$ cat config.mk
export PLATFORM = ihp-sg13g2
export DESIGN_NAME = ppi_bus_master
export DESIGN_NICKNAME = d
export VERILOG_FILES = /design/src/rtl/ppi_pkg.sv /design/src/rtl/ppi_phase_timer.sv /design/src/rtl/ppi_bus_master.sv
export SDC_FILE = /design/constraint.sdc
export NUM_CORES = 1
export LEC_CHECK = 0
export ABC_AREA = 1
export BUFFER_PORTS_ARGS = -buffer_cell sg13g2_buf_2
export CAP_MARGIN = 20
export CELL_PAD_IN_SITES_DETAIL_PLACEMENT = 0
export CELL_PAD_IN_SITES_GLOBAL_PLACEMENT = 1
export CORE_UTILIZATION = 34
export DETAILED_ROUTE_END_ITERATION = 16
export GPL_TIMING_DRIVEN = 0
export HOLD_SLACK_MARGIN = 0.15
export PLACE_DENSITY_LB_ADDON = 0.1
export SYNTH_ARGS = -nofsm -noshare
export SYNTH_HDL_FRONTEND = slang
export SYNTH_SLANG_ARGS = --single-unit
$ cat constraint.sdc
create_clock -name Clk -period 1.2 [get_ports Clk]
set_input_delay 0.12 -clock Clk [delete_from_list [all_inputs] [get_ports Clk]]
set_output_delay 0.12 -clock Clk [all_outputs]
set_load 0.01 [all_outputs]
$ cat src/rtl/ppi_pkg.sv
// Shared types and constants for the PPI8255A CPU-side bus master.
package ppi_pkg;

  typedef enum logic [1:0] {
    IDLE   = 2'd0,
    SETUP  = 2'd1,
    STROBE = 2'd2,
    HOLD   = 2'd3
  } ppiState_t;

  localparam logic [1:0] PPI_PORTA = 2'b00;
  localparam logic [1:0] PPI_PORTB = 2'b01;
  localparam logic [1:0] PPI_PORTC = 2'b10;
  localparam logic [1:0] PPI_CTRL  = 2'b11;

  // All ports input, mode 0
  localparam logic [7:0] PPI_DEFAULT_CW = 8'h9B;

  // Phase timer load value; a cycle count of 0 behaves as 1
  function automatic logic [3:0] phaseLoad(input int unsigned cyc);
    return (cyc == 0) ? 4'd0 : 4'(cyc - 1);
  endfunction

endpackage

$ cat src/rtl/ppi_phase_timer.sv
// 4-bit loadable down-counter; zero flags the last cycle of a phase.
import ppi_pkg::*;

module ppi_phase_timer (
  input  logic       Clk,
  input  logic       nReset,
  input  logic       load,
  input  logic [3:0] loadVal,
  output logic       zero
);

  logic [3:0] count;

  always_ff @(posedge Clk or negedge nReset) begin
    if (!nReset) begin
      count <= 4'd0;
    end else if (load) begin
      count <= loadVal;
    end else if (count != 4'd0) begin
      count <= count - 4'd1;
    end
  end

  assign zero = (count == 4'd0);

endmodule

$ cat src/rtl/ppi_bus_master.sv
// PPI8255A bus-cycle sequencer: valid/ready requests to phased nCs/nRe/nWr/A strobes.
// Define PPI_INIT_EN to issue one INIT_CW write to the control register after reset.
//
// state  | meaning
// IDLE   | ready for a request, bus released
// SETUP  | nCs/A (and write data) valid ahead of the strobe
// STROBE | nRe or nWr low
// HOLD   | strobe released, nCs/A/data still held
import ppi_pkg::*;

module ppi_bus_master #(
  parameter int unsigned SETUP_CYC  = 1,
  parameter int unsigned STROBE_CYC = 3,
  parameter int unsigned HOLD_CYC   = 1,
  parameter logic [7:0]  INIT_CW    = PPI_DEFAULT_CW
) (
  input  logic       Clk,
  input  logic       nReset,
  input  logic       ReqValid,
  output logic       ReqReady,
  input  logic       ReqWr,
  input  logic [1:0] ReqAddr,
  input  logic [7:0] ReqData,
  output logic       RspValid,
  output logic [7:0] RspData,
  output logic       nCs,
  output logic       nRe,
  output logic       nWr,
  output logic [1:0] A,
  output logic [7:0] DOut,
  output logic       DOe,
  input  logic [7:0] DIn,
  output logic       Busy
);

  localparam logic [3:0] SETUP_LD  = phaseLoad(SETUP_CYC);
  localparam logic [3:0] STROBE_LD = phaseLoad(STROBE_CYC);
  localparam logic [3:0] HOLD_LD   = phaseLoad(HOLD_CYC);

`ifdef PPI_INIT_EN
  localparam logic READY_RST = 1'b0;
`else
  localparam logic READY_RST = 1'b1;
`endif

  ppiState_t  state;
  logic       isWr;
  logic       initPending;
  logic       start;
  logic       startWr;
  logic [1:0] startAddr;
  logic [7:0] startData;
  logic       timerLoad;
  logic [3:0] timerVal;
  logic       timerZero;

`ifdef PPI_INIT_EN
  always_ff @(posedge Clk or negedge nReset) begin
    if (!nReset) begin
      initPending <= 1'b1;
    end else if (state == IDLE) begin
      initPending <= 1'b0;
    end
  end
`else
  assign initPending = 1'b0;
`endif

  // ReqReady is low while the init write is pending, so the two never collide
  assign start     = (state == IDLE) && ((ReqValid && ReqReady) || initPending);
  assign startWr   = initPending ? 1'b1    : ReqWr;
  assign startAddr = initPending ? PPI_CTRL : ReqAddr;
  assign startData = initPending ? INIT_CW  : ReqData;
  assign Busy      = (state != IDLE);

  always_comb begin
    timerLoad = 1'b0;
    timerVal  = 4'd0;
    case (state)
      IDLE:    begin timerLoad = start;     timerVal = SETUP_LD;  end
      SETUP:   begin timerLoad = timerZero; timerVal = STROBE_LD; end
      STROBE:  begin timerLoad = timerZero; timerVal = HOLD_LD;   end
      HOLD:    begin timerLoad = timerZero; timerVal = 4'd0;      end
      default: begin timerLoad = 1'b0;      timerVal = 4'd0;      end
    endcase
  end

  ppi_phase_timer uTimer (
    .Clk     (Clk),
    .nReset  (nReset),
    .load    (timerLoad),
    .loadVal (timerVal),
    .zero    (timerZero)
  );

  always_ff @(posedge Clk or negedge nReset) begin
    if (!nReset) begin
      state    <= IDLE;
      isWr     <= 1'b0;
      ReqReady <= READY_RST;
      nCs      <= 1'b1;
      nRe      <= 1'b1;
      nWr      <= 1'b1;
      A        <= 2'b00;
      DOut     <= 8'h00;
      DOe      <= 1'b0;
      RspValid <= 1'b0;
      RspData  <= 8'h00;
    end else begin
      RspValid <= 1'b0;
      case (state)
        IDLE: if (start) begin
          state    <= SETUP;
          ReqReady <= 1'b0;
          isWr     <= startWr;
          A        <= startAddr;
          DOut     <= startWr ? startData : 8'h00;
          DOe      <= startWr;
          nCs      <= 1'b0;
        end
        SETUP: if (timerZero) begin
          state <= STROBE;
          nWr   <= ~isWr;
          nRe   <= isWr;
        end
        STROBE: if (timerZero) begin
          state <= HOLD;
          nWr   <= 1'b1;
          nRe   <= 1'b1;
          if (!isWr) RspData <= DIn;
        end
        HOLD: if (timerZero) begin
          state    <= IDLE;
          nCs      <= 1'b1;
          DOe      <= 1'b0;
          ReqReady <= 1'b1;
          RspValid <= ~isWr;
        end
        default: state <= IDLE;
      endcase
    end
  end

endmodule

$ cat ihp-sg13g2_excerpts/config.mk
# Excerpt of ihp-sg13g2/config.mk
# A value set with ?= is a default, which the design's own settings replace.
export DONT_USE_CELLS += \
sg13g2_lgcp_1 \
sg13g2_sighold \
sg13g2_slgcp_1 \
sg13g2_dfrbp_2
export IO_PLACER_V ?= Metal2
export IO_PLACER_H ?= Metal3
export CORE_MARGIN ?= 17.5
export PLACE_DENSITY ?= 0.65
export MIN_ROUTING_LAYER    ?= Metal2
export MAX_ROUTING_LAYER    ?= Metal5
$ cat ihp-sg13g2_excerpts/tech.lef
# Excerpt of ihp-sg13g2/lef/sg13g2_tech.lef
LAYER Metal1
  TYPE ROUTING ;
  DIRECTION HORIZONTAL ;
  PITCH 0.42 ;
  WIDTH 0.16 ;
END Metal1
LAYER Metal2
  TYPE ROUTING ;
  DIRECTION VERTICAL ;
  PITCH 0.48 ;
  WIDTH 0.20 ;
END Metal2
LAYER Metal3
  TYPE ROUTING ;
  DIRECTION HORIZONTAL ;
  PITCH 0.42 ;
  WIDTH 0.20 ;
END Metal3
LAYER Metal4
  TYPE ROUTING ;
  DIRECTION VERTICAL ;
  PITCH 0.48 ;
  WIDTH 0.20 ;
END Metal4
LAYER Metal5
  TYPE ROUTING ;
  DIRECTION HORIZONTAL ;
  PITCH 0.42 ;
  WIDTH 0.20 ;
END Metal5
# Excerpt of ihp-sg13g2/lef/sg13g2_stdcell.lef
SITE CoreSite
  CLASS CORE ;
  SIZE 0.48 BY 3.78 ;
END CoreSite
$ cat ihp-sg13g2_excerpts/setRC.tcl
# Excerpt of ihp-sg13g2/setRC.tcl
# Resistance in kohm and capacitance in pF, per um of wire. Final timing uses extracted values instead.
set_layer_rc -layer Metal2 -resistance 2.53519E-03 -capacitance 1.69121E-04
set_layer_rc -layer Metal3 -resistance 1.54329E-03 -capacitance 1.82832E-04
set_layer_rc -layer Metal4 -resistance 6.31424E-04 -capacitance 1.66454E-04
set_layer_rc -layer Metal5 -resistance 6.84051E-04 -capacitance 8.57431E-05
set_wire_rc -signal -resistance 2.07259E-03 -capacitance 1.73072E-04
set_wire_rc -clock -resistance 2.48603E-03 -capacitance 1.44812E-04
$ cat ihp-sg13g2_excerpts/cells.lib
/* Excerpt of the cell library that the flow read, with its values unchanged. It holds, for a
   selection of cell families, the type with the most instances after synthesis (run 1). Some cells
   of the worst setup path after synthesis (run 1) are included. Some of that path's arcs have their
   delay table, in full. Where several tables fit an arc's edges, the slowest sets its delay; tables
   that set no delay on this path are left out. Further tables are examples, with their first few
   index points only. Other cells, attributes and tables are omitted. */
/* ihp-sg13g2/lib/sg13g2_stdcell_typ_1p20V_25C.lib */
library (sg13g2_stdcell_typ_1p20V_25C) {
  delay_model : table_lookup;
  capacitive_load_unit (1,pf);
  leakage_power_unit : "1pW";
  time_unit : "1ns";
  voltage_unit : "1V";
  input_threshold_pct_fall : 50;
  input_threshold_pct_rise : 50;
  nom_temperature : 25;
  nom_voltage : 1.2;
  output_threshold_pct_fall : 50;
  output_threshold_pct_rise : 50;
  slew_lower_threshold_pct_fall : 20;
  slew_lower_threshold_pct_rise : 20;
  slew_upper_threshold_pct_fall : 80;
  slew_upper_threshold_pct_rise : 80;
  operating_conditions (sg13g2_stdcell_typ_1p20V_25C) {
    process : 1;
    temperature : 25;
    voltage : 1.2;
  }
  lu_table_template (TIMING_DELAY_7x7ds1) {
    variable_1 : input_net_transition;
    variable_2 : total_output_net_capacitance;
  }
  power_lut_template (passive_POWER_7x1ds1) {
    variable_1 : input_transition_time;
  }
  cell (sg13g2_dfrbpq_1) {
    area : 48.9888;
    cell_leakage_power : 510.516;
    pin (Q) {
      direction : "output";
      function : "IQ";
      timing () {
        related_pin : "CLK";
        timing_sense : non_unate;
        timing_type : rising_edge;
        cell_fall (TIMING_DELAY_7x7ds1) {
          index_1 ("0.0186, 0.0966, 0.174, 0.3294, 0.6408, 1.263, 2.5074");
          index_2 ("0.001, 0.0234, 0.039, 0.0648, 0.108, 0.18, 0.3");
          values ( \
            "0.154285, 0.209118, 0.243731, 0.300859, 0.396453, 0.555453, 0.820278", \
            "0.191894, 0.246853, 0.281603, 0.338701, 0.434144, 0.593605, 0.857955", \
            "0.217177, 0.272107, 0.306819, 0.363899, 0.459339, 0.618299, 0.883161", \
            "0.253708, 0.308658, 0.343414, 0.400468, 0.495945, 0.654813, 0.919667", \
            "0.304544, 0.359502, 0.394272, 0.451322, 0.546755, 0.705678, 0.97054", \
            "0.373717, 0.428682, 0.463415, 0.520528, 0.615938, 0.774976, 1.03977", \
            "0.460282, 0.51517, 0.549932, 0.607023, 0.702482, 0.861511, 1.12629" \
          );
        }
      }
    }
    pin (CLK) {
      direction : "input";
      capacitance : 0.00276968;
      rise_capacitance : 0.00296935;
      fall_capacitance : 0.00253673;
      internal_power () {
        rise_power (passive_POWER_7x1ds1) {
          index_1 ("0.0186, 0.0966");
          values ( \
            "0.0110468, 0.0106605" \
          );
        }
      }
    }
    pin (D) {
      direction : "input";
      capacitance : 0.00141962;
      rise_capacitance : 0.00140953;
      fall_capacitance : 0.00142972;
    }
    pin (RESET_B) {
      direction : "input";
      capacitance : 0.00508666;
      rise_capacitance : 0.00509659;
      fall_capacitance : 0.00507838;
    }
    ff (IQ,IQN) {
      clear : "RESET_B'";
      clocked_on : "CLK";
      next_state : "D";
    }
  }
  cell (sg13g2_inv_1) {
    area : 5.4432;
    cell_leakage_power : 63.0032;
    pin (Y) {
      direction : "output";
      function : "!(A)";
    }
    pin (A) {
      direction : "input";
      capacitance : 0.00286745;
      rise_capacitance : 0.0029192;
      fall_capacitance : 0.00281571;
    }
  }
  cell (sg13g2_nand2_1) {
    area : 7.2576;
    cell_leakage_power : 81.2456;
    pin (Y) {
      direction : "output";
      function : "!(A*B)";
    }
    pin (A) {
      direction : "input";
      capacitance : 0.00288593;
      rise_capacitance : 0.00292764;
      fall_capacitance : 0.00284422;
    }
    pin (B) {
      direction : "input";
      capacitance : 0.00297812;
      rise_capacitance : 0.00309603;
      fall_capacitance : 0.0028602;
    }
  }
  cell (sg13g2_nor2_2) {
    area : 10.8864;
    pin (Y) {
      direction : "output";
      function : "!(A+B)";
      timing () {
        related_pin : "B";
        timing_sense : negative_unate;
        timing_type : combinational;
        cell_rise (TIMING_DELAY_7x7ds1) {
          index_1 ("0.0186, 0.0966, 0.174, 0.3294, 0.6408, 1.263, 2.5074");
          index_2 ("0.001, 0.0234, 0.039, 0.0648, 0.108, 0.18, 0.3");
          values ( \
            "0.0310609, 0.0993172, 0.144975, 0.219761, 0.344584, 0.552478, 0.899323", \
            "0.0515849, 0.133242, 0.179925, 0.255235, 0.380412, 0.588677, 0.935714", \
            "0.062146, 0.161613, 0.212425, 0.289809, 0.415365, 0.623506, 0.970105", \
            "0.0767924, 0.204997, 0.266687, 0.354271, 0.486423, 0.696637, 1.04305", \
            "0.0960221, 0.26652, 0.346924, 0.456857, 0.612191, 0.839146, 1.19266", \
            "0.121341, 0.34647, 0.454533, 0.599503, 0.797765, 1.07213, 1.46405", \
            "0.153764, 0.45101, 0.594452, 0.790402, 1.05603, 1.41106, 1.90204" \
          );
        }
      }
    }
    pin (A) {
      direction : "input";
      capacitance : 0.00580332;
      rise_capacitance : 0.0057576;
      fall_capacitance : 0.00584904;
    }
    pin (B) {
      direction : "input";
      capacitance : 0.00560432;
      rise_capacitance : 0.00575112;
      fall_capacitance : 0.00545751;
    }
  }
  cell (sg13g2_o21ai_1) {
    area : 9.072;
    cell_leakage_power : 126.64;
    pin (Y) {
      direction : "output";
      function : "!((A1+A2)*B1)";
      timing () {
        related_pin : "B1";
        timing_sense : negative_unate;
        timing_type : combinational;
        when : "(!A1 * A2)";
        cell_rise (TIMING_DELAY_7x7ds1) {
          index_1 ("0.0186, 0.0966, 0.174, 0.3294, 0.6408, 1.263, 2.5074");
          index_2 ("0.001, 0.0234, 0.039, 0.0648, 0.108, 0.18, 0.3");
          values ( \
            "0.0262113, 0.103863, 0.156151, 0.242507, 0.386914, 0.627693, 1.0289", \
            "0.049992, 0.147256, 0.200681, 0.287231, 0.43188, 0.672791, 1.0747", \
            "0.0625123, 0.18345, 0.241251, 0.329751, 0.474512, 0.715363, 1.11694", \
            "0.0802571, 0.241576, 0.311932, 0.411152, 0.56194, 0.803997, 1.20556", \
            "0.103777, 0.328262, 0.421662, 0.547293, 0.722422, 0.979961, 1.38616", \
            "0.13537, 0.446501, 0.576663, 0.744918, 0.972709, 1.28196, 1.72688", \
            "0.176977, 0.604649, 0.788552, 1.02673, 1.33513, 1.7471, 2.29607" \
          );
        }
      }
    }
    pin (A1) {
      direction : "input";
      capacitance : 0.00337155;
      rise_capacitance : 0.00346418;
      fall_capacitance : 0.00327892;
    }
    pin (A2) {
      direction : "input";
      capacitance : 0.0033406;
      rise_capacitance : 0.00352754;
      fall_capacitance : 0.00315366;
    }
    pin (B1) {
      direction : "input";
      capacitance : 0.00320963;
      rise_capacitance : 0.00329962;
      fall_capacitance : 0.00311964;
    }
  }
}
# After elaboration in Yosys (flattened, before gate mapping)

Cells that the tools add are included.

Flip-flop bits (word level): 30
Output and inout bits: 25

Add/subtract/negate cells: 1
Reductions and logical operators: 16
Eq/ne operators: 7
Bitwise gates (word level): 1
Mux-type cells: 22

Operators with widths:

| cell                                                | count |
|---|---|
| one-hot mux 1 bit (2 select lines)                  | 5 |
| AND reduction 3 bit                                 | 3 |
| two-way mux 1 bit                                   | 8 |
| two-way mux 2 bit                                   | 4 |
| two-way mux 4 bit                                   | 2 |
| two-way mux 8 bit                                   | 1 |
| one-hot mux 2 bit (4 select lines)                  | 1 |
| one-hot mux 4 bit (2 select lines)                  | 1 |
| nonzero test 2 bit                                  | 4 |
| != test 2 x 1 -> 1 bit, second input constant       | 3 |
| OR reduction 3 bit                                  | 2 |
| equality test 2 bit, second input constant          | 2 |
| zero test 4 bit                                     | 1 |
| AND reduction 4 bit                                 | 1 |
| nonzero test 4 bit                                  | 1 |
| subtractor 4 x 1 -> 4 bit, second input constant    | 1 |
| equality test 2 x 1 -> 1 bit, second input constant | 1 |
| logical AND 1 bit                                   | 2 |
| zero test 2 bit                                     | 1 |
| != test 2 bit, second input constant                | 1 |
| AND reduction 2 bit                                 | 1 |
| NOT 1 bit                                           | 1 |

# Logic depth before layout (Yosys ltp)

Gate-level depths: netlist (run 1).

Depth after elaboration: 4
Mapped depth: 6

# Cells and area by module

A second synthesis (run 1) with hierarchy kept.

Cells, all modules: 152
Area, all modules: 2405.9 um2

Modules (own cells, without submodules):

| module          | area each (um2) | cells each | sequential area each (um2) | times used |
|---|---|---|---|---|
| ppi_bus_master  | 2024.9          | 126        | 1273.7                     | 1 |
| ppi_phase_timer | 381.0           | 26         | 196.0                      | 1 |

# Least setup slack after synthesis (run 1)

OpenSTA, ideal clock, no wires.

Kind: register to register
Start point: register uTimer.count[0]
End point: register RspData[0]
Stages on the path, launching flop included: 7
Period minus slack after synthesis: 897 ps
Data arrival time: 770 ps
Path buffers: 1
Required time: 1074 ps
Library setup time: 126 ps
Slack: 303 ps
Path through: dfrbpq_1 > nor3_2 > nand2_2 > nor2_2 > buf_8 > nand2_2 > o21ai_1

Word-level cells in the longest chain between the ends: 2

RTL lines:

| what                          | RTL line              | source |
|---|---|---|
| start: declaration            | ppi_phase_timer.sv:12 | `logic [3:0] count;` |
| start signal: assignment      | ppi_phase_timer.sv:18 | `count <= loadVal;` |
| start signal: assignment      | ppi_phase_timer.sv:20 | `count <= count - 4'd1;` |
| zero test 4 bit               | ppi_phase_timer.sv:24 | `assign zero = (count == 4'd0);` |
| AND reduction 3 bit (no line) | -                     |  |
| end signal: assignment        | ppi_bus_master.sv:130 | `if (!isWr) RspData <= DIn;` |
| end: declaration              | ppi_bus_master.sv:25  | `output logic [7:0] RspData,` |

Every way passes these cells.
A chain may end at the register's enable or synchronous reset.

# Final worst setup path (run 1)

Same ends and word-level chain as after synthesis.

# Cells and area after synthesis (run 1), for the excerpt's cell types

Instances and area:

| library cell                  | count | area of all instances (um2) |
|---|---|---|
| dfrbpq_1                      | 30    | 1469.7 |
| inv_1                         | 26    | 141.5 |
| o21ai_1                       | 23    | 208.7 |
| nand2_1                       | 19    | 137.9 |
| nor2_2                        | 1     | 10.9 |
| types not in the excerpt (13) | 29    | 321.1 |
| all cells                     | 128   | 2289.8 |

# Slew, load and delay along the worst setup path after synthesis (run 1)

OpenSTA, ideal clock, no wires.

Kind: register to register
Launch clock arrival: 0.0000 ns

Arcs:

| library cell | pins     | edges        | input transition (ns) | fanout | load capacitance (pF) | arc delay (ns) | arrival at the output (ns) |
|---|---|---|---|---|---|---|---|
| dfrbpq_1     | CLK -> Q | rise -> fall | 0.0000                | 4      | 0.0177                | 0.1863         | 0.1863 |
| nor3_2       | A -> Y   | fall -> rise | 0.0625                | 5      | 0.0175                | 0.1582         | 0.3445 |
| nand2_2      | A -> Y   | rise -> fall | 0.1460                | 5      | 0.0168                | 0.1033         | 0.4478 |
| nor2_2       | B -> Y   | fall -> rise | 0.0811                | 7      | 0.0263                | 0.1351         | 0.5828 |
| buf_8        | A -> X   | rise -> rise | 0.1298                | 10     | 0.0396                | 0.1197         | 0.7026 |
| nand2_2      | A -> Y   | rise -> fall | 0.0378                | 1      | 0.0031                | 0.0378         | 0.7404 |
| o21ai_1      | B1 -> Y  | fall -> rise | 0.0260                | 1      | 0.0014                | 0.0299         | 0.7703 |

Data arrival time: 0.7703 ns
Required time: 1.0736 ns
Slack: 0.3033 ns

==> results of run 1 <==
-- Yosys cell counts --
cell,number
xnor2_1,2
mux2_1,2
buf_8,1
buf_1,2
a21oi_1,2
nor2_1,2
nand3_1,5
nor2_2,1
dfrbpq_1,30
nand2_2,4
inv_1,26
nor2b_1,2
nor3_2,1
o21ai_1,23
nor3_1,4
buf_4,1
nand4_1,1
nand2_1,19
-- critical path: cells and delay by family (launching register included) --
kind,cells,cell delay [ns]
DFF,1,0.21
and+or+nand+nor,4,0.48
AOI/OAI and AO/OA,1,0.04
buffers and inverters,2,0.21
-- sequential cells by signal, summed over array words and instances (netlist names) --
register	cells
A	2
DOe	1
DOut	8
RspData	8
RspValid	1
isWr	1
nCs	1
nRe	1
nWr	1
state	2
uTimer.count	4
-- through the flow --
step,power [W],cells
floorplan,0.001319,128
global placement,0.001353,174
detailed placement,0.001358,181
CTS,0.001915,212
global route,0.001958,212
finish,0.001900,212
-- logic make-up after synthesis --
logic type	synth area share [%]
multiplexers	1.585
AO/OA/AOI/OAI	9.905
XOR/XNOR	1.268
buffers and inverters	8.479
flip-flops	64.18
AND/OR/NAND/NOR	14.58
-- final cells by class --
class	instances	share of cell area (%)
buffer	4	1.634
inverter	26	4.394
sequential	30	45.63
clock inverter	2	0.3380
timing repair buffer	73	24.51
multi-input combinational	68	19.44
clock buffer	9	4.056
-- worst paths after layout --
check                           startpoint         endpoint  slack (ns)  cells past startpoint
setup / recovery           uTimer.count[0]       RspData[0]        0.13                      7
hold / removal                    ReqValid  uTimer.count[1]        0.19                      4
setup reg to reg           uTimer.count[0]       RspData[0]        0.13                      7
hold reg to reg                       isWr         RspValid        0.28                      1
max in group asynchronous           nReset       RspData[5]        0.59                      3
min in group asynchronous           nReset         state[0]        0.32                      2
-- per-layer routing --
metal / routed length [um] / GRT usage [%] / vias up
Metal1: - / - / 595
Metal3: 2033 / 7.850 / 18
Metal5: 3 / 0 / -
Metal4: 81 / 0 / 4
Metal2: 2510 / 13.10 / 444
-- report_power, final --
part	total, W	internal, W	switching [W]
sequential	0.00130	0.00130	0
clock	0.000519	0.000278	0.000241
combinational	0.0000793	0.0000531	0.0000262
-- repair_timing --
item,CTS,global route
gates cloned,0,0
hold buffers,19,0
setup endpoints to repair,6,11
pin swaps,1,0
hold endpoints to repair,18,0
setup buffers,1,0
gates resized for setup,0,2
==> metrics.cfg, run 1 <==
[floorplanning]
die_area_sq_mm = 0.01370
taps = 0
initial_utilization_pct = 35.35
core_area_sq_mm = 0.006477
fp.dieW_um = 117.1
die_h_um = 117.1
rows = 21
pin_count = 47

[clocking]
clockBufferDepth = 2
htree_num_levels = 3
clock_latency_ns = 0.22
cts_root_buffer = buf_4
clk_pin_slew_ns = 0.04
cts_tree = built
cts.sinks = 30
cts_buffers = 9

[final_layout]
drive_gt1_share_pct = 30.66
post-route-util_pct = 49.72
fin_nets = 234
mostFrequentLayoutCell = buf_2
final_cell_mix = 48 x buf_2, 30 x dfrbpq_1, 28 x inv_1
postLayoutCellArea_sq_mm = 0.003221
syn_to_final_growth_pct = 40.65
regArea_sq_mm = 0.001470
multi_input_area_sq_um = 626.0
antenna-diode-count = 0
fillers = 382

[critical_path]
critPathLaunchType = flip-flop
cp_slowest_stage_delay_ns = 0.21
worstSetupPathType = reg -> reg
crit_top_cell = nand2_2
critPathMaxFanout = 8
slowest_stage = dfrbpq_1
endpoint_kind = flip-flop
crit_arrival_ns = 1.16
cp_cell_sequence = nor3_2 -> nand2_2 -> nor2_2 -> buf_8 -> buf_2 -> nand2_2 -> o21ai_1
worstPathRequired_ns = 1.29

[yosys]
yosysWarnings = 1
synth_area_leader_cell = dfrbpq_1
synth.distinct_cells = 18
syn_avg_cell_area_sq_um = 17.89
synth_nets = 150
synthCells = 128
synth_top_area_share_pct = 64.18
synth.area.top_cells = dfrbpq_1 64%, o21ai_1 9.1%, inv_1 6.2%
syn-cell-area_sq_mm = 0.002290
ys_seq_area_share_pct = 64.18
ys_ff_latch = 30

[detailed_routing]
antenna_left = 0
wirelength_mm = 4.628
drc = 0
wire_per_inst_um = 21.83
firstDrtPassIters = 4
viasPerCell = 5.005
drt-initial-drc-count = 57
num_vias = 1061

[sta]
finalSetupViolations = 0
clock_skew_ns = 0.003295
min_period_ns = 1.066
worst_pin_slew_ns = 0.2332
maxSlewViolCount = 0
hold_viol = 0
fin_tns_setup_ns = 0
maxSlewHeadroom_pct = 90.70
fin_ws_ns = 0.1337
period_share_pct = 88.86
drv_fanout = 0
holdWs_ns = 0.1947
fmaxAchievable_mhz = 937.8
rsz0062_at_grt = no

[grt]
grt-ovfl-total = 0
grt_pass1_wl_mm = 7.279
grt_usage_pct = 5.069
grt_max_degree = 9
first_global_vias = 1153
antenna_found_initial = 0

[place]
place_area_sq_mm = 0.002758
place_congestion = 0.5152
portBuffers = 46
hpwl_mm = 3.490
place_ws_ns = -0.05054

[run]
maxCapViolations = 0

[run_status]
status = finished clean

[worst_hold_path]
hp-class = in -> reg

[power_and_ir_drop]
vdd_drop_max_mv = 4.977
power_density_mw_per_mm2 = 590.0
leakage_nw = 224.3

Power figures use the tool's default switching activity.
==> run 2: changes to the inputs <==
--- a/config.mk
+++ b/config.mk
@@ -5,16 +5,18 @@
 export SDC_FILE = /design/constraint.sdc
 export NUM_CORES = 1
 export LEC_CHECK = 0
-export ABC_AREA = 1
+export ABC_AREA = 0
 export BUFFER_PORTS_ARGS = -buffer_cell sg13g2_buf_2
 export CAP_MARGIN = 20
 export CELL_PAD_IN_SITES_DETAIL_PLACEMENT = 0
 export CELL_PAD_IN_SITES_GLOBAL_PLACEMENT = 1
+export CORE_ASPECT_RATIO = 1.75
 export CORE_UTILIZATION = 34
 export DETAILED_ROUTE_END_ITERATION = 16
 export GPL_TIMING_DRIVEN = 0
 export HOLD_SLACK_MARGIN = 0.15
 export PLACE_DENSITY_LB_ADDON = 0.1
+export SLEW_MARGIN = 10
 export SYNTH_ARGS = -nofsm -noshare
 export SYNTH_HDL_FRONTEND = slang
 export SYNTH_SLANG_ARGS = --single-unit
==> metrics.cfg, run 2 <==
[run_status]
status = finished clean  ; unchanged

[yosys]
muxShareOfSynthArea_pct = 14.55  ; was 1.585%
synth.area.top_cells = dfrbpq_1 62%, mux2_1 15%, and2_1 4.2%  ; was dfrbpq_1 64%, o21ai_1 9.1%, inv_1 6.2%
synthSimpleGateAreaFrac_pct = 14.63  ; was 14.58%
synth_area_leader_cell = dfrbpq_1  ; unchanged
synth_nets = 131  ; was 150
synth_xor_area_share_pct = 0.6126  ; was 1.268%
yosys-top-cells-count = 30 x dfrbpq_1, 19 x mux2_1, 11 x and2_1, 7 x inv_1, 7 x nand2_1  ; was 30 x dfrbpq_1, 26 x inv_1, 23 x o21ai_1, 19 x nand2_1, 5 x nand3_1
synth_top_area_share_pct = 62.02  ; was 64.18%
synth.distinct_cells = 24  ; was 18
ys.flop_type = dfrbpq_1  ; unchanged
yosysMostFrequentCell = dfrbpq_1  ; unchanged
ys_seq_area_share_pct = 62.02  ; was 64.18%
synth_comb_area_leader = simple AND/OR/NAND/NOR gates  ; unchanged
synthCells = 109  ; was 128
synth-compound-area-share_pct = 4.669  ; was 9.905%
yosysWarnings = 1  ; unchanged
ys_ff_latch = 30  ; unchanged
syn_avg_cell_area_sq_um = 21.74  ; was 17.89 sq um
syn-cell-area_sq_mm = 0.002370  ; was 0.002290 sq mm

[place]
place_area_sq_mm = 0.002829  ; was 0.002758 sq mm
place_congestion = 0.5046  ; was 0.5152
hpwl_mm = 3.586  ; was 3.490 mm
portBuffers = 45  ; was 46

[worst_hold_path]
hold_start = ReqData[0]  ; was ReqValid
hp-class = in -> reg  ; unchanged

[detailed_routing]
antenna_left = 0  ; unchanged
drt-initial-drc-count = 66  ; was 57
metal2Wirelength_mm = 2.544  ; was 2.510 mm
viasPerCell = 5.278  ; was 5.005
drc = 0  ; unchanged
num_vias = 987  ; was 1061
wirelength_mm = 4.577  ; was 4.628 mm
metal3WireLength_mm = 1.955  ; was 2.033 mm
wire_per_inst_um = 24.48  ; was 21.83 um
firstDrtPassIters = 4  ; unchanged
metal4WireLength_um = 78  ; was 81 um

[critical_path]
r2r_slack_ns = 0.08  ; was 0.13 ns
endpoint_kind = flip-flop  ; unchanged
slowest_stage = dfrbpq_1  ; unchanged
critPathLaunchType = flip-flop  ; unchanged
worstSetupPathType = reg -> reg  ; unchanged
crit_arrival_ns = 1.22  ; was 1.16 ns
worstPathRequired_ns = 1.30  ; was 1.29 ns
r2r-start = uTimer.count[0]  ; unchanged
cp-startpoint = uTimer.count[0]  ; unchanged
r2r_end = RspData[7]  ; was RspData[0]
reg2reg_depth = 5  ; was 7
cp_cell_sequence = or4_1 -> buf_4 -> nor4_2 -> buf_8 -> mux2_1  ; was nor3_2 -> nand2_2 -> nor2_2 -> buf_8 -> buf_2 -> nand2_2 -> o21ai_1
critPathMaxFanout = 8  ; unchanged
crit_path_end = RspData[7]  ; was RspData[0]
cp_slowest_stage_delay_ns = 0.22  ; was 0.21 ns

[clocking]
cts_tree = built  ; unchanged
htree_num_levels = 3  ; unchanged
clk_pin_slew_ns = 0.04  ; about the same
clockBufferDepth = 2  ; unchanged
cts_buffers = 9  ; unchanged
cts_root_buffer = buf_4  ; unchanged
cts.sinks = 30  ; unchanged
clock_latency_ns = 0.22  ; about the same

[final_layout]
final_cell_mix = 47 x buf_2, 30 x dfrbpq_1, 19 x mux2_1  ; was 48 x buf_2, 30 x dfrbpq_1, 28 x inv_1
drive_gt1_share_pct = 33.69  ; was 30.66%
fin_nets = 209  ; was 234
top_regs = DOut x8, RspData x8, uTimer.count x4  ; unchanged
syn_to_final_growth_pct = 36.83  ; was 40.65%
mostFrequentLayoutCell = buf_2  ; unchanged
postLayoutCellArea_sq_mm = 0.003242  ; was 0.003221 sq mm
post-route-util_pct = 49.09  ; was 49.72%
antenna-diode-count = 0  ; unchanged

[floorplanning]
initial_utilization_pct = 35.88  ; was 35.35%
core_area_sq_mm = 0.006604  ; was 0.006477 sq mm
rows = 28  ; was 21
die_area_sq_mm = 0.01427  ; was 0.01370 sq mm
taps = 0  ; unchanged
die_h_um = 145.4  ; was 117.1 um
pin_count = 47  ; unchanged
fp.dieW_um = 98.11  ; was 117.1 um

[sta]
min_period_ns = 1.118  ; was 1.066 ns
rsz0062_at_grt = no  ; unchanged
drv_fanout = 0  ; unchanged
finalSetupViolations = 0  ; unchanged
maxSlewHeadroom_pct = 85.24  ; was 90.70%
maxSlewViolCount = 0  ; unchanged
fmaxAchievable_mhz = 894.4  ; was 937.8 MHz
period_share_pct = 93.17  ; was 88.86%
worst_pin_slew_ns = 0.3701  ; was 0.2332 ns
clock_skew_ns = 0.001725  ; was 0.003295 ns
hold_viol = 0  ; unchanged

[grt]
grt_usage_pct = 4.987  ; was 5.069%
first_global_vias = 1123  ; was 1153
metal4_usage_pct = 0  ; unchanged
grt_use_metal2_pct = 12.91  ; was 13.10%
grt_pass1_wl_mm = 7.257  ; was 7.279 mm
grt-ovfl-total = 0  ; unchanged
gr-max-usage-layer = Metal2  ; unchanged
grt_max_degree = 9  ; unchanged
antenna_found_initial = 0  ; unchanged
grt_use_metal3_pct = 7.578  ; was 7.850%

[power_and_ir_drop]
leakage_nw = 231.3  ; was 224.3 nW
vdd_drop_max_mv = 5.237  ; was 4.977 mV
power_density_mw_per_mm2 = 1151  ; was 590.0 mW/mm^2

[run]
maxCapViolations = 0  ; unchanged

run 2: per-stage QoR:
| stage | cells | worst slack [ns] | hold slack, ns | total power [W] | setup TNS (ns) |
|---|---|---|---|---|---|
| final | 187 | 0.08190 | 0.1608 | 0.003731 | 0 |
| after global routing | 187 | 0.02081 | 0.1536 | 0.003971 | 0 |
| after CTS | 184 | 0.01892 | 0.1520 | 0.003777 | 0 |
| after detailed placement | 161 | -0.1422 | 0.3055 | 0.003216 | -1.653 |
| after global placement | 154 | -0.08297 | 0.3009 | 0.003184 | -0.6514 |
| after floorplan | 109 | 0.05570 | 0.2170 | 0.002749 | 0 |
run 2: timing repair:
item / CTS / global route
gates cloned: 0 / 0
endpoints found under the setup margin: 16 / 5
hold endpoints to repair: 11 / 4
hold buffers: 11 / 4
pin swaps: 1 / 0
setup buffers: 1 / 0
gates resized for setup: 3 / 1
run 2: how the worst min path moves through the flow:
stage          cells after the start  slack, ns              end
2_1_floorplan                      0       0.22             A[0]
3_3_place_gp                       1       0.30  uTimer.count[3]
3_5_place_dp                       1       0.31  uTimer.count[3]
4_1_cts                            3       0.15          DOut[0]
5_1_grt                            3       0.15          DOut[0]
6_report                           3       0.16          DOut[0]
run 2: cell type report:
type / instances / area, sq um
plain buffers: 4 / 38.10
clock buffers: 9 / 130.6
clock inverters: 2 / 10.89
fillers: 387 / 3362
inverters: 7 / 38.10
multi-input cells: 67 / 825.6
flip-flops and latches: 30 / 1470
repair buffers: 68 / 729.4
run 2: layer usage:
| metal | vias to the layer above | share of wire [%] |
|---|---|---|
| Metal5 | - | 0 |
| Metal4 | 0 | 1.7 |
| Metal3 | 9 | 43 |
| Metal2 | 422 | 56 |
| Metal1 | 556 | - |
run 2: cell families (layout without fill, tap and decap cells):
kind of cell / after synthesis / in the layout
compound gates: 11 / 11
flops: 30 / 30
xor+xnor: 1 / 1
buf+inv: 12 / 90
simple gates: 36 / 36
mux: 19 / 19
run 2: worst max-delay path: cells and delay by family (launching register included):
family / cells / cell delay (ns)
buffers and inverters: 2 / 0.22
and+or+nand+nor: 2 / 0.40
muxes: 1 / 0.16
DFF: 1 / 0.22
run 2: where the power goes:
part	switching, W	internal, W	total, W
logic	0.000456	0.000592	0.00105
clock network	0.000231	0.000278	0.000510
registers	0.000200	0.00197	0.00217
==> run 3: changes to the inputs <==
--- a/config.mk
+++ b/config.mk
@@ -10,7 +10,7 @@
 export CAP_MARGIN = 20
 export CELL_PAD_IN_SITES_DETAIL_PLACEMENT = 0
 export CELL_PAD_IN_SITES_GLOBAL_PLACEMENT = 1
-export CORE_ASPECT_RATIO = 1.75
+export CORE_MARGIN = 24
 export CORE_UTILIZATION = 34
 export DETAILED_ROUTE_END_ITERATION = 16
 export GPL_TIMING_DRIVEN = 0
==> metrics.cfg, run 3 (same netlist as run 2, synthesis figures left out) <==
[place]
place_area_sq_mm = 0.002829  ; unchanged
place_congestion = 0.5343  ; was 0.5046
portBuffers = 45  ; unchanged
hpwl_mm = 3.825  ; was 3.586 mm
place_ws_ns = -0.1286  ; was -0.1422 ns

[sta]
min_period_ns = 1.120  ; was 1.118 ns
worst_pin_slew_ns = 0.3629  ; was 0.3701 ns
fin_tns_setup_ns = 0  ; unchanged
hold_viol = 0  ; unchanged
maxSlewHeadroom_pct = 85.53  ; was 85.24%
clock_skew_ns = 0.003867  ; was 0.001725 ns
rsz0062_at_grt = no  ; unchanged
fin_ws_ns = 0.08025  ; was 0.08190 ns
finalSetupViolations = 0  ; unchanged
drv_fanout = 0  ; unchanged
holdWs_ns = 0.1629  ; was 0.1608 ns
fmaxAchievable_mhz = 893.1  ; was 894.4 MHz
maxSlewViolCount = 0  ; unchanged
period_share_pct = 93.31  ; was 93.17%

[critical_path]
slowest_stage = dfrbpq_1  ; unchanged
crit_arrival_ns = 1.22  ; about the same
endpoint_kind = flip-flop  ; unchanged
crit_top_cell = buf_2
worstSetupPathType = reg -> reg  ; unchanged
path_depth = 5  ; unchanged
critPathMaxFanout = 8  ; unchanged
worstPathRequired_ns = 1.30  ; about the same
cp_slowest_stage_delay_ns = 0.23  ; was 0.22 ns
reg2reg_depth = 5  ; unchanged
critPathLaunchType = flip-flop  ; unchanged
cp_num_buf_inv = 2  ; unchanged
cpLargestDelayFamily = simple AND/OR/NAND/NOR gates  ; unchanged
cp_cell_sequence = nor2b_2 -> and2_1 -> buf_2 -> buf_2 -> mux2_1  ; was or4_1 -> buf_4 -> nor4_2 -> buf_8 -> mux2_1

[worst_hold_path]
whs_path_depth = 3  ; unchanged
hp-class = in -> reg  ; unchanged

[final_layout]
final_cell_mix = 47 x buf_2, 29 x dfrbpq_1, 19 x mux2_1  ; was 47 x buf_2, 30 x dfrbpq_1, 19 x mux2_1
syn_to_final_growth_pct = 34.07  ; was 36.83%
multi_input_area_sq_um = 823.7  ; was 825.6 sq um
mostFrequentLayoutCell = buf_2  ; unchanged
fin_nets = 205  ; was 209
fillers = 397  ; was 387
antenna-diode-count = 0  ; unchanged
postLayoutCellArea_sq_mm = 0.003177  ; was 0.003242 sq mm
post-route-util_pct = 48.20  ; was 49.09%
top_regs = DOut x8, RspData x8, uTimer.count x4  ; unchanged
regArea_sq_mm = 0.001471  ; was 0.001470 sq mm
drive_gt1_share_pct = 34.43  ; was 33.69%

[floorplanning]
core_area_sq_mm = 0.006592  ; was 0.006604 sq mm
die_h_um = 131.5  ; was 145.4 um
fp.dieW_um = 131.5  ; was 98.11 um
pin_count = 47  ; unchanged
taps = 0  ; unchanged
die_area_sq_mm = 0.01729  ; was 0.01427 sq mm
initial_utilization_pct = 35.95  ; was 35.88%
rows = 21  ; was 28

[detailed_routing]
drt-initial-drc-count = 41  ; was 66
wirelength_mm = 4.879  ; was 4.577 mm
metal2Wirelength_mm = 2.671  ; was 2.544 mm
antenna_left = 0  ; unchanged
drc = 0  ; unchanged
metal3WireLength_mm = 2.175  ; was 1.955 mm
wire_per_inst_um = 26.66  ; was 24.48 um
firstDrtPassIters = 4  ; unchanged
metal4WireLength_um = 32  ; was 78 um
viasPerCell = 5.361  ; was 5.278
num_vias = 981  ; was 987

[grt]
grt_max_degree = 9  ; unchanged
first_global_vias = 1092  ; was 1123
antenna_found_initial = 0  ; unchanged
grt-ovfl-total = 0  ; unchanged
grt_pass1_wl_mm = 7.459  ; was 7.257 mm
grt_usage_pct = 4.045  ; was 4.987%

[power_and_ir_drop]
p_switching_w = 0.0008917  ; was 0.0008871 W
p_int_w = 0.002840  ; was 0.002844 W
p_comb_share_pct = 28.0  ; was 28.1%
power_density_mw_per_mm2 = 1175  ; was 1151 mW/mm^2
clock_power_share_pct = 13.7  ; about the same
swShare_pct = 23.90  ; was 23.77%
seqPwrFrac_pct = 58.3  ; about the same
leakage_nw = 232.5  ; was 231.3 nW
vdd_drop_max_mv = 11.45  ; was 5.237 mV

[clocking]
cts_buffers = 9  ; unchanged
htree_num_levels = 3  ; unchanged
cts_root_buffer = buf_4  ; unchanged
cts_tree = built  ; unchanged
cts.sinks = 30  ; unchanged
clockBufferDepth = 2  ; unchanged
clock_latency_ns = 0.22  ; about the same
clk_pin_slew_ns = 0.04  ; about the same

[run_status]
status = finished clean  ; unchanged

[run]
maxCapViolations = 0  ; unchanged

[run 3: worst register-to-register path: stages (launching register included)]
cell and delay [ns]:
dfrbpq_1 0.23, nor2b_2 0.12, and2_1 0.20, buf_2 0.14, buf_2 0.14, mux2_1 0.18
[run 3: routing by layer]
layer / GRT usage [%] / part of all wire [%]
Metal2: 10.04 / 55
Metal3: 6.531 / 45
Metal4: 0 / 0.66
Metal5: 0 / 0
[run 3: layout make-up]
| cell class | instances | area share, % |
|---|---|---|
| Buffer | 4 | 1.199 |
| Clock inverter | 2 | 0.3427 |
| Multi-Input combinational cell | 67 | 25.93 |
| Inverter | 7 | 1.199 |
| Clock buffer | 9 | 4.112 |
| Sequential cell | 30 | 46.32 |
| Timing Repair Buffer | 64 | 20.90 |
[run 3: worst paths after layout]
check	start	endpoint	slack, ns
worst min-delay path	ReqData[1]	DOut[1]	0.16
worst min register to register	uTimer.count[3]	uTimer.count[3]	0.31
worst max register to register	state[1]	DOut[5]	0.08
min in group asynchronous	nReset	isWr	0.24
worst max-delay path	state[1]	DOut[5]	0.08
max in group asynchronous	nReset	RspData[2]	0.40
[run 3: power by group through the flow]
stage | logic (W) | registers [W] | clock network [W]
after floorplan | 0.000542 | 0.00221 | 0
after global placement | 0.00102 | 0.00217 | 0
after detailed placement | 0.00103 | 0.00218 | 0
after CTS | 0.00108 | 0.00218 | 0.000531
after global routing | 0.00117 | 0.00222 | 0.000567
final | 0.00105 | 0.00218 | 0.000510
[run 3: what timing repair did]
action / in CTS / in global routing
hold endpoints to repair: 11 / 0
hold buffers: 11 / 0
resized for setup: 3 / 1
setup buffers: 1 / 0
pin swaps: 1 / 0
gates cloned: 0 / 0
setup endpoints to repair: 16 / 5
[run 3: stage by stage]
stage | cells | total power [W]
3_3_place_gp | 154 | 0.003197
6_report | 183 | 0.003732
5_1_grt | 183 | 0.003960
3_5_place_dp | 161 | 0.003217
4_1_cts | 184 | 0.003786
2_1_floorplan | 109 | 0.002749
